==> src/rtl/approx_arb_pkg.sv <==
// Shared types and the round-robin pick helper for the approximate-adder arbiter.
// Pure declarations: no latency or backpressure of its own.
package approx_arb_pkg;

  typedef enum logic [1:0] {
    IDLE = 2'd0,
    CALC = 2'd1,
    RESP = 2'd2
  } state_t;

  // The pick helper works on a fixed 8-wide vector; narrower arbiters zero-pad.
  localparam int MAX_REQ = 8;
  localparam int PICK_W  = $clog2(MAX_REQ);

  // First set bit of valid[0..n-1] at or after ptr, wrapping; 0 when none is set.
  function automatic logic [PICK_W-1:0] rr_pick(
    input logic [MAX_REQ-1:0] valid,
    input logic [PICK_W-1:0]  ptr,
    input int                 n
  );
    logic [PICK_W-1:0] pick;
    logic [PICK_W:0]   idx;
    pick = '0;
    // Walk from the farthest offset down so the nearest hit is written last.
    for (int k = MAX_REQ - 1; k >= 0; k--) begin
      idx = {1'b0, ptr} + (PICK_W + 1)'(k);
      if (idx >= (PICK_W + 1)'(n)) begin
        idx = idx - (PICK_W + 1)'(n);
      end
      if ((k < n) && valid[idx[PICK_W-1:0]]) begin
        pick = idx[PICK_W-1:0];
      end
    end
    return pick;
  endfunction

endpackage

==> src/rtl/rr_arbiter.sv <==
// Round-robin grant: one-hot grant plus index of the first valid at or after ptr.
// Purely combinational; the caller owns the pointer and decides when a grant counts.
module rr_arbiter
  import approx_arb_pkg::*;
#(
  parameter int NUM_REQ = 4,
  parameter int ID_W    = $clog2(NUM_REQ)
) (
  input  logic [NUM_REQ-1:0] valid,
  input  logic [ID_W-1:0]    ptr,
  output logic               any,
  output logic [NUM_REQ-1:0] grant,
  output logic [ID_W-1:0]    idx
);

  logic [MAX_REQ-1:0] valid_ext;
  logic [PICK_W-1:0]  pick;

  always_comb begin
    valid_ext                = '0;
    valid_ext[NUM_REQ-1:0]   = valid;
    pick                     = rr_pick(valid_ext, PICK_W'(ptr), NUM_REQ);
    any                      = |valid;
    idx                      = ID_W'(pick);
    grant                    = '0;
    if (any) begin
      grant[idx] = 1'b1;
    end
  end

endmodule

==> src/rtl/approx_adder_arbiter.sv <==
// Shares one external approximate adder among NUM_REQ requesters, round-robin, with an exact-sum error counter.
// Accept to rsp_valid is 2 cycles; one op per 3 cycles at best; RESP holds under rsp_ready=0 and blocks new grants.
module approx_adder_arbiter
  import approx_arb_pkg::*;
#(
  parameter int NUM_REQ = 4,
  parameter int WIDTH   = 8,
  parameter int ERR_W   = 16
) (
  input  logic                       clk,
  input  logic                       rst_n,
  input  logic [NUM_REQ-1:0]         req_valid,
  output logic [NUM_REQ-1:0]         req_ready,
  input  logic [NUM_REQ*WIDTH-1:0]   req_a,
  input  logic [NUM_REQ*WIDTH-1:0]   req_b,
  output logic [WIDTH-1:0]           add_in1,
  output logic [WIDTH-1:0]           add_in2,
  input  logic [WIDTH:0]             add_out,
  output logic                       rsp_valid,
  input  logic                       rsp_ready,
  output logic [WIDTH:0]             rsp_sum,
  output logic [$clog2(NUM_REQ)-1:0] rsp_id,
  output logic                       rsp_err,
  output logic [ERR_W-1:0]           err_cnt,
  input  logic                       err_clr
);

  localparam int ID_W = $clog2(NUM_REQ);

  state_t               state;
  state_t               state_nxt;
  logic [ID_W-1:0]      rr_ptr;
  logic [ID_W-1:0]      gnt_idx;
  logic                 gnt_any;
  logic [NUM_REQ-1:0]   gnt_vec;
  logic [WIDTH-1:0]     a_arr [NUM_REQ];
  logic [WIDTH-1:0]     b_arr [NUM_REQ];
  logic [WIDTH:0]       exact_sum;
  logic                 calc_err;

  always_comb begin
    for (int i = 0; i < NUM_REQ; i++) begin
      a_arr[i] = req_a[i*WIDTH +: WIDTH];
      b_arr[i] = req_b[i*WIDTH +: WIDTH];
    end
  end

  rr_arbiter #(
    .NUM_REQ (NUM_REQ),
    .ID_W    (ID_W)
  ) u_arb (
    .valid (req_valid),
    .ptr   (rr_ptr),
    .any   (gnt_any),
    .grant (gnt_vec),
    .idx   (gnt_idx)
  );

  always_ff @(posedge clk) begin
    if (!rst_n) begin
      state <= IDLE;
    end else begin
      state <= state_nxt;
    end
  end

  always_comb begin
    state_nxt = state;
    case (state)
      IDLE:    if (gnt_any) state_nxt = CALC;
      CALC:    state_nxt = RESP;
      RESP:    if (rsp_ready) state_nxt = IDLE;
      default: state_nxt = IDLE;
    endcase
  end

  // Grants are only visible in IDLE and never while reset is held.
  always_comb begin
    req_ready = '0;
    rsp_valid = 1'b0;
    if (rst_n && (state == IDLE)) begin
      req_ready = gnt_vec;
    end
    if (state == RESP) begin
      rsp_valid = 1'b1;
    end
  end

  // The adder sees the operand registers for the whole CALC cycle.
  always_comb begin
    exact_sum = {1'b0, add_in1} + {1'b0, add_in2};
    calc_err  = (add_out != exact_sum);
  end

  always_ff @(posedge clk) begin
    if (!rst_n) begin
      rr_ptr  <= '0;
      add_in1 <= '0;
      add_in2 <= '0;
      rsp_sum <= '0;
      rsp_id  <= '0;
      rsp_err <= 1'b0;
      err_cnt <= '0;
    end else begin
      if ((state == IDLE) && gnt_any) begin
        add_in1 <= a_arr[gnt_idx];
        add_in2 <= b_arr[gnt_idx];
        rsp_id  <= gnt_idx;
        rr_ptr  <= (gnt_idx == ID_W'(NUM_REQ - 1)) ? '0 : gnt_idx + 1'b1;
      end
      if (state == CALC) begin
        rsp_sum <= add_out;
        rsp_err <= calc_err;
      end
      if (err_clr) begin
        err_cnt <= '0;
      end else if ((state == CALC) && calc_err && !(&err_cnt)) begin
        err_cnt <= err_cnt + 1'b1;
      end
    end
  end

endmodule

==> config.mk <==
export PLATFORM = asap7
export DESIGN_NAME = approx_adder_arbiter
export DESIGN_NICKNAME = d
export VERILOG_FILES = /design/src/rtl/approx_arb_pkg.sv /design/src/rtl/rr_arbiter.sv /design/src/rtl/approx_adder_arbiter.sv
export SDC_FILE = /design/constraint.sdc
export NUM_CORES = 1
export LEC_CHECK = 0
export BUFFER_PORTS_ARGS = -buffer_cell BUFx2_ASAP7_75t_R
export CAP_MARGIN = 30
export CORE_MARGIN = 1
export CORE_UTILIZATION = 35
export CORNER = BC
export DETAILED_ROUTE_END_ITERATION = 6
export SYNTH_ARGS = -nofsm -noshare
export SYNTH_HDL_FRONTEND = slang
export SYNTH_SLANG_ARGS = --single-unit
export TNS_END_PERCENT = 20
==> constraint.sdc <==
# times in ps, capacitances in fF
create_clock -name clk -period 440 [get_ports clk]
set_clock_uncertainty 5 [all_clocks]
set_input_delay 44 -clock clk [delete_from_list [all_inputs] [get_ports clk]]
set_output_delay 44 -clock clk [all_outputs]
set_load 3 [all_outputs]
==> results of run 1 <==
[Yosys cell counts, drive strengths merged, types with 3 or more instances]
cell	instances
AND2	15
AND3	20
AND4	7
AO21	45
AO22	8
AO31	5
AO32	17
AOI21	5
AOI211	4
BUF	29
DFFHQN	48
INV	55
NAND2	11
NAND3	3
NOR2	12
OA21	23
OA211	15
OA22	3
OAI21	5
OR2	35
OR3	16
OR4	5
OR5	4
XNOR2	18
[registers in the layout (all words and copies together) (netlist names)]
register  count
err_cnt      16
add_in2       8
rr_ptr        2
rsp_err       1
state         2
rsp_sum       9
add_in1       8
rsp_id        2
[routing by layer]
metal,track usage (%),up-vias
M2,16.6,2119
M6,0,0
M5,3.01,0
M1,-,1653
M3,13.9,245
M7,0,-
M4,3.59,74
[worst max-delay path by stage]
stage                     startpoint  slack [ps]  cells after the start         end
after floorplan           add_in2[1]         124                     10  err_cnt[6]
after global placement    add_in2[1]         100                      9  err_cnt[6]
after detailed placement  add_in2[1]          94                      9  err_cnt[6]
after CTS                 add_in2[1]          97                      9  err_cnt[6]
after global routing      add_in2[1]          82                      9  err_cnt[6]
final                     add_in2[1]          93                      9  err_cnt[6]
[cell type report]
| class | instances | area share [%] |
|---|---|---|
| clock buffers | 8 | 1.88 |
| repair buffers | 129 | 15.5 |
| multi-input cells | 285 | 51.3 |
| well taps | 88 | 4.24 |
| inverters | 55 | 3.97 |
| flip-flops and latches | 48 | 23.1 |
[power by group through the flow]
stage | sequential [mW] | clock, mW | combinational, mW
after global routing | 0.230 | 0.126 | 0.325
after detailed placement | 0.235 | 0 | 0.311
after global placement | 0.235 | 0 | 0.310
after floorplan | 0.217 | 0 | 0.285
final | 0.228 | 0.121 | 0.311
after CTS | 0.228 | 0.122 | 0.312
[stage by stage]
stage / setup WS (ps) / util, %
detailed placement: 93.8 / 41.9
global route: 82.0 / 42.7
floorplan: 124 / -
finish: 93.4 / 42.7
CTS: 97.2 / 42.7
global placement: 100 / 41.9
[cells by family after synthesis]
| group | synth area share (%) |
|---|---|
| compound gates | 30.1 |
| xor+xnor | 5.96 |
| fa+ha+maj | 0.931 |
| buf+inv | 10.1 |
| flops | 27.9 |
| simple gates | 25.0 |
==> results.yml, run 1 <==
status:
  outcome: "finished clean"
worst_setup_path:
  path_buf_inv: 1
  cpLargestDelayFamily: "simple AND/OR/NAND/NOR gates"
  path_class: "flop to flop"
  crit_slowest_cell: "OA31x2"
  r2r_end: "err_cnt[6]"
  end_kind: "flop"
  crit_path_start_kind: "flop"
  rrSetupSlack_ps: 93
  path_cells: "INVx1 > FAx1 > XNOR2x2 > OR3x1 > OR4x1 > OR5x1 > OA31x2 > NAND3x2 > AND3x2"
  r2r_cells: 9
  critical_path.max_stage_delay_ps: 52
  path_max_fanout: 24
  critPathRequiredTime_ps: 472
  cp.arrival_ps: 378
  worstReg2RegStart: "add_in2[1]"
sta:
  hold-worst-slack_ps: 1.46
  relSlewSlack_pct: 57.8
  tightest_slew_ps: 135
  slew_viol_final: 0
  fin_setup_tns_ps: 0
  rsz0062_at_grt: "no"
  period_needed_ps: 347
  clock.fmax_mhz: 2890
  setup-violations-final: 0
  fin_crit_sh_pct: 78.8
  hold_viol_final: 0
synth:
  syn_avg_cell_area_sq_um: 0.120
  synth_flop_cell: "DFFHQNx1"
  ys_top_cells_by_area: "DFFHQNx1 28%, AO21x1 7.9%, OR2x2 6.1%"
  synth_cell_types: 40
  syn_inst: 417
  synth.net_count: 499
  synth_seq_area_share_pct: 27.9
  async_flop_share_pct: 0
  ys_ff_latch: 48
  yosysTopAreaCell: "DFFHQNx1"
  ys_warn_count: 1
  synth_area_sq_um: 50.1
  synth_top_area_share_pct: 27.9
route:
  route.layer.m2.wl_microns: 483
  viasPerCell: 6.67
  m3_length_microns: 537
  drc_errors: 0
  wl_m4_microns: 130
  vias: 4091
  avgRoutedWirePerCell_microns: 1.99
  first_pass_iters: 3
  drt_iter0_markers: 94
  top_layer_used: "M5"
  totalWireLength_microns: 1220
  detail-route-antenna-nets: 0
floorplan:
  fp.dieH_microns: 14.0
  core_area_sq_um: 142
  dieArea_sq_um: 195
  start_util_pct: 35.4
  top_level_ports: 130
  row_count: 44
  die_x_microns: 14.0
global_route:
  first_global_vias: 3948
  grt_pass1_wl_microns: 1900
  grt_usage_pct: 7.57
  grt.overflow.total: 0
  grt_max_degree: 38
clocking:
  clock_latency_ps: 44
  cts.repair.resized: 0
  clock-root-buffer: "BUFx4"
  cts_buffer_depth: 2
  htreeDepth: 2
  cts.clk_slew.worst_paths_ps: 21
  cts_inserted_buffers: 5
  cts_tree: "done"
  numClockSinks: 48
  postCtsSetupRepairBufs: 0
  cts_hold_buf: 0
min_path:
  holdPathStages: 2
  hold_end: "err_cnt[15]"
  min-delay-start: "err_clr"
  hold_path.class: "input pin to flop"
place:
  dpl_cell_area_sq_um: 59.4
  port_buffers: 129
  dp_cells: 605
  hpwlAfterDp_microns: 977
  place.gp.congestion: 0.553
finish:
  fin_area_sq_um: 60.6
  final_cells: 613
  fill_cells: 758
  area_growth_syn_to_layout_pct: 20.8
  diodes: 0
  layout-drive-gt1-share_pct: 48.8
  finalNetCount: 606
  final_cell_mix: "130 x BUFx2, 55 x INVx1, 48 x DFFHQNx1"
  final_common_cell: "BUFx2"
  regArea_sq_um: 14.0
  multiInputGateArea_sq_um: 31.1
pwr:
  vdd_drop_max_mv: 3.33
  p_total_uw: 660
  p_leak_nw: 37.6
  internal_power_uw: 430
  p_per_area_mw_per_mm2: 10900
  pwr-share-clk_pct: 18.3
  p_switching_uw: 230
  combPwrFrac_pct: 47.1
  seqPwrFrac_pct: 34.6
  swShare_pct: 34.8
flow_run:
  maxCapViolCount: 0
No activity file was read; power rests on OpenSTA's default activity.
==> inputs of run 2 (changes only) <==
Clock period 440 ps to 310 ps, I/O delays scaled along.
==> run 2 against run 1 <==
Worst setup slack worse by 82 ps; worst hold slack improved by 6.9 ps; wire length is 2.4% higher; die area stayed put; core utilization increased by 0.75 points; critical path depth decreased by 2; non-clock buffer count grew 18; sequential share of layout area shrank 0.40 points; first-iteration DRC count is 4.3% lower; cell area grew 1.8%; largest cell class unchanged.
==> results.yml, run 2 (synthesis gave the netlist of run 1 again) <==
status:
  outcome: "finished clean"
floorplan:
  top_level_ports: 130
  start_util_pct: 35.4
  fp.dieH_microns: 14.0
  dieArea_sq_um: 195
  die_x_microns: 14.0
  row_count: 44
  core_area_sq_um: 142
sta:
  relSlewSlack_pct: 57.4
  fin_crit_sh_pct: 96.3
  period_needed_ps: 298
  fin_setup_tns_ps: 0
  rsz0062_at_grt: "no"
  tightest_slew_ps: 136
  layout_setup_ws_ps: 11.5
  hold_viol_final: 0
  clock.fmax_mhz: 3350
  slew_viol_final: 0
  setup-violations-final: 0
place:
  dp_cells: 620
  port_buffers: 129
  pre_cts_ws_ps: 4.73
  hpwlAfterDp_microns: 1000
  place.gp.congestion: 0.561
worst_setup_path:
  end_kind: "output port"
  cp.arrival_ps: 262
  endpoint: "req_ready[2]"
  critPathRequiredTime_ps: 274
  crit_start: "rr_ptr[1]"
  r2r_end: "err_cnt[11]"
  r2r_cells: 10
  crit_path_start_kind: "flop"
  worstReg2RegStart: "add_in1[1]"
  path_class: "flop to output port"
  path_max_fanout: 14
  rrSetupSlack_ps: 13
finish:
  largestRegisters: "err_cnt (16), rsp_sum (9)"
  diodes: 0
  final_cells: 629
  finalNetCount: 624
  layout-drive-gt1-share_pct: 50.6
  area_growth_syn_to_layout_pct: 22.9
  largest_reg_flops: 16
  final_cell_mix: "132 x BUFx2, 53 x INVx1, 48 x DFFHQNx1"
  final_common_cell: "BUFx2"
  final_util_pct: 43.5
  fill_cells: 730
  top_register: "err_cnt"
route:
  detail-route-antenna-nets: 0
  viasPerCell: 6.63
  drc_errors: 0
  avgRoutedWirePerCell_microns: 1.98
  drt_iter0_markers: 90
  first_pass_iters: 4
  totalWireLength_microns: 1250
  vias: 4168
clocking:
  numClockSinks: 48
  cts_buffer_depth: 2
  cts_tree: "done"
  postCtsSetupRepairBufs: 0
  clock-root-buffer: "BUFx4"
  htreeDepth: 2
  clock_latency_ps: 44
  cts.clk_slew.worst_paths_ps: 20
  cts_inserted_buffers: 5
global_route:
  grt_max_degree: 37
  grt_usage_pct: 7.64
  grt_pass1_wl_microns: 1910
  first_global_vias: 3941
  grt.overflow.total: 0
pwr:
  vdd_drop_max_mv: 3.25
  p_per_area_mw_per_mm2: 14600
  p_leak_nw: 38.5
  p_total_uw: 900
flow_run:
  maxCapViolCount: 0
min_path:
  hold_path.class: "input pin to flop"
==> run 2: cell count changes in the layout (fill, tap and decap cells not counted), sizes merged <==
cell	delta
BUF	+15
INV	+1
==> run 2: through the flow <==
| stage | hold slack [ps] | cell area [sq um] |
|---|---|---|
| 6_report | 8.31 | 61.6 |
| 5_1_grt | 6.73 | 61.6 |
| 4_1_cts | 0.116 | 61.5 |
| 3_5_place_dp | 37.4 | 60.8 |
| 3_3_place_gp | 37.9 | 60.8 |
| 2_1_floorplan | 21.8 | 50.2 |
==> run 2: metal layers <==
metal | track usage, % | vias up | wire [microns]
M1 | - | 1687 | -
M2 | 16.7 | 2181 | 489
M3 | 14.0 | 229 | 551
M4 | 3.57 | 71 | 131
M5 | 3.22 | 0 | 73
M6 | 0 | 0 | 0
M7 | 0 | - | 0
==> run 2: critical path, cell delays in order (launching register included) <==
cell and delay (ps):
DFFHQNx1 51, INVx1 16, AOI21x1 11, OAI21x1 9, AO22x1 40, NOR2x1 47
AND4x1 25, BUFx2 17
==> run 2: layout make-up <==
| class | count | area, sq um | share of cell area, % |
|---|---|---|---|
| clock buffer | 5 | 0.510 | 0.828 |
| sequential | 48 | 14.0 | 22.7 |
| inverter | 55 | 2.43 | 3.95 |
| timing repair buffer | 147 | 11.0 | 17.8 |
| tap | 88 | 2.57 | 4.16 |
| clock inverter | 1 | 0.0729 | 0.118 |
| multi-input combinational | 285 | 31.1 | 50.4 |
==> run 2: worst min-delay path by stage <==
stage	startpoint	to	cells past startpoint
6_report	req_b[13]	add_in2[5]	3
5_1_grt	req_a[31]	add_in1[7]	3
4_1_cts	err_clr	err_cnt[15]	3
3_5_place_dp	err_clr	err_cnt[15]	2
3_3_place_gp	err_clr	err_cnt[15]	2
2_1_floorplan	err_clr	err_cnt[15]	1
==> run 2: timing repair <==
action                     CTS  global route
hold buffers                 2             1
gates resized for setup      0             2
setup endpoints to repair    0             3
hold endpoints to repair     2             1
==> run 2: where the power goes <==
| group | switching [mW] | internal, mW | total [mW] |
|---|---|---|---|
| Combinational | 0.213 | 0.254 | 0.467 |
| Clock | 0.0746 | 0.0408 | 0.115 |
| Sequential | 0.0399 | 0.278 | 0.318 |
==> inputs of run 3 (changes only) <==
--- a/config.mk
+++ b/config.mk
@@ -15,2 +15,4 @@
 export SYNTH_HDL_FRONTEND = slang
+export SYNTH_HIERARCHICAL = 1
+export SYNTH_MINIMUM_KEEP_SIZE = 0
 export SYNTH_SLANG_ARGS = --single-unit
--- a/constraint.sdc
+++ b/constraint.sdc
@@ -5,2 +5,2 @@
 set_output_delay 31 -clock clk [all_outputs]
-set_load 3 [all_outputs]
+set_load 1 [all_outputs]
==> run 3 against run 2 <==
Sequential power shrank 4%; global-route usage is 0.24 points lower; final cell count grew 13%; synthesized area rose by 11%; first-iteration DRC count up 61%; via count rose by 11%; non-clock buffer count shrank 3; sequential share of layout area down 2.0 points; flip-flop and latch count unchanged; total power rose by 0.48%; largest power group unchanged; highest routed layer unchanged.
==> results.yml, run 3 <==
worst_setup_path:
  worstReg2RegStart: "add_in1[0]"
  r2r_end: "err_cnt[4]"
  crit_start: "add_in1[0]"
  cp.depth: 11
  cpLargestDelayFamily: "simple AND/OR/NAND/NOR gates"
  crit_path_start_kind: "flop"
  end_kind: "flop"
  cp.arrival_ps: 327
  endpoint: "err_cnt[4]"
  path_cells: "NOR2x1 > FAx1 > BUFx3 > AOI22x1 > AO221x1 > NAND2x1 > XNOR2x2 > AND3x1 > AND4x1 > OR2x2 > OA211x2"
  crit_slowest_cell: "DFFHQNx1"
  rrSetupSlack_ps: 16
  critPathRequiredTime_ps: 342
  path_class: "flop to flop"
  path_max_fanout: 6
  path_buf_inv: 1
  r2r_cells: 11
  critical_path.max_stage_delay_ps: 43
place:
  port_buffers: 129
  place.gp.congestion: 0.536
  hpwlAfterDp_microns: 1040
  dp_cells: 703
  dpl_cell_area_sq_um: 66.9
finish:
  finalNetCount: 700
  layout-drive-gt1-share_pct: 47.6
  largest_reg_flops: 16
  fin_area_sq_um: 67.5
  top_register: "err_cnt"
  fill_cells: 859
  area_growth_syn_to_layout_pct: 21.6
  multiInputGateArea_sq_um: 34.7
  final_util_pct: 43.4
  regArea_sq_um: 14.0
  diodes: 0
  largestRegisters: "err_cnt (16), rsp_sum (9)"
  final_cell_mix: "129 x BUFx2, 91 x INVx1, 54 x OA211x2"
  final_common_cell: "BUFx2"
  final_cells: 710
synth:
  synth_cell_types: 42
  ys_ff_latch: 48
  synth.net_count: 583
  synth_top_area_share_pct: 25.2
  synth_seq_area_share_pct: 25.2
  yosysMostFrequentCell: "INVx1"
  async_flop_share_pct: 0
  synth_flop_cell: "DFFHQNx1"
  syn_avg_cell_area_sq_um: 0.111
  ys_warn_count: 33
  syn_inst: 501
  yosysTopAreaCell: "DFFHQNx1"
  synth_area_sq_um: 55.6
  ys_top_cells_by_area: "DFFHQNx1 25%, OA211x2 11%, NAND2x1 7.9%"
  ys_top_cells_by_count: "91 x INVx1, 54 x OA211x2, 50 x NAND2x1"
route:
  first_pass_iters: 4
  vias: 4625
  avgRoutedWirePerCell_microns: 1.81
  totalWireLength_microns: 1290
  drt_iter0_markers: 145
  detail-route-antenna-nets: 0
  drc_errors: 0
  viasPerCell: 6.51
clocking:
  clock-root-buffer: "BUFx4"
  cts_inserted_buffers: 5
  cts_buffer_depth: 2
  cts.clk_slew.worst_paths_ps: 21
  cts_tree: "done"
  cts_hold_buf: 0
  postCtsSetupRepairBufs: 0
  numClockSinks: 48
  htreeDepth: 2
  cts.repair.resized: 0
  clock_latency_ps: 44
global_route:
  grt_usage_pct: 7.40
  grt.m4_usage_pct: 2.95
  grt_pass1_wl_microns: 2070
  grt_max_degree: 48
  grt.busiest_layer: "M2"
  gr-usage-m3_pct: 13.9
  first_global_vias: 4503
  m2_usage_pct: 16.4
  grt.overflow.total: 0
pwr:
  combPwrFrac_pct: 52.5
  internal_power_uw: 577
  p_leak_nw: 43.7
  swShare_pct: 36.2
  pwr-share-clk_pct: 13.6
  p_switching_uw: 327
  seqPwrFrac_pct: 33.9
  p_total_uw: 904
  vdd_drop_max_mv: 3.23
  p_per_area_mw_per_mm2: 13400
sta:
  setup-violations-final: 0
  tightest_slew_ps: 95.4
  slew_viol_final: 0
  period_needed_ps: 294
  relSlewSlack_pct: 70.2
  hold_viol_final: 0
  clock.fmax_mhz: 3400
  rsz0062_at_grt: "no"
  fin_crit_sh_pct: 94.9
min_path:
  min-delay-start: "rsp_ready"
  holdPathStages: 4
  hold_path.class: "input pin to flop"
floorplan:
  fp.dieH_microns: 14.6
  start_util_pct: 35.7
  row_count: 46
  dieArea_sq_um: 213
  core_area_sq_um: 156
  top_level_ports: 130
  die_x_microns: 14.6
flow_run:
  maxCapViolCount: 0
status:
  outcome: "finished clean"
-- run 3: area by class of cell --
class	count	area share, %
multi-input cells	325	51.4
flip-flops and latches	48	20.7
repair buffers	144	16.7
inverters	94	6.22
well taps	92	3.97
clock buffers	5	0.756
clock inverters	2	0.216
-- run 3: cells by family after synthesis --
kind of cell | synth area share, %
buffers and inverters | 12.3
adder cells (fa/ha/maj) | 0.840
flip-flops | 25.2
AO/OA/AOI/OAI | 31.0
XOR/XNOR | 5.77
AND/OR/NAND/NOR | 24.8
-- run 3: routing by layer --
layer | part of all wire (%) | wire, microns
M3 | 45 | 579
M7 | 0 | 0
M6 | 0 | 0
M2 | 40 | 509
M5 | 5.2 | 67
M4 | 10 | 129
-- run 3: power by group through the flow --
stage	registers [mW]	logic [mW]	clock network, mW
floorplan	0.299	0.403	0
global placement	0.315	0.471	0
detailed placement	0.316	0.477	0
CTS	0.306	0.478	0.126
global route	0.309	0.499	0.132
finish	0.306	0.475	0.123
-- run 3: how the worst min path moves through the flow --
stage	to	slack [ps]
final	state[1]	10
after floorplan	err_cnt[0]	33
after global placement	err_cnt[0]	35
after detailed placement	err_cnt[0]	36
after global routing	state[1]	9
after CTS	state[1]	9
-- run 3: tightest hold or removal path, delay by kind of cell --
kind,cells,cell delay (ps)
AND/OR/NAND/NOR,1,11
buffers and inverters,2,14
AO/OA/AOI/OAI,1,16
-- run 3: per-stage QoR --
stage	setup WS [ps]	setup TNS (ps)	hold WS [ps]
3_3_place_gp	15.3	0	35.3
5_1_grt	4.11	0	9.28
6_report	15.9	0	9.98
3_5_place_dp	11.8	0	35.9
4_1_cts	15.0	0	8.50
2_1_floorplan	-0.156	-0.454	33.4
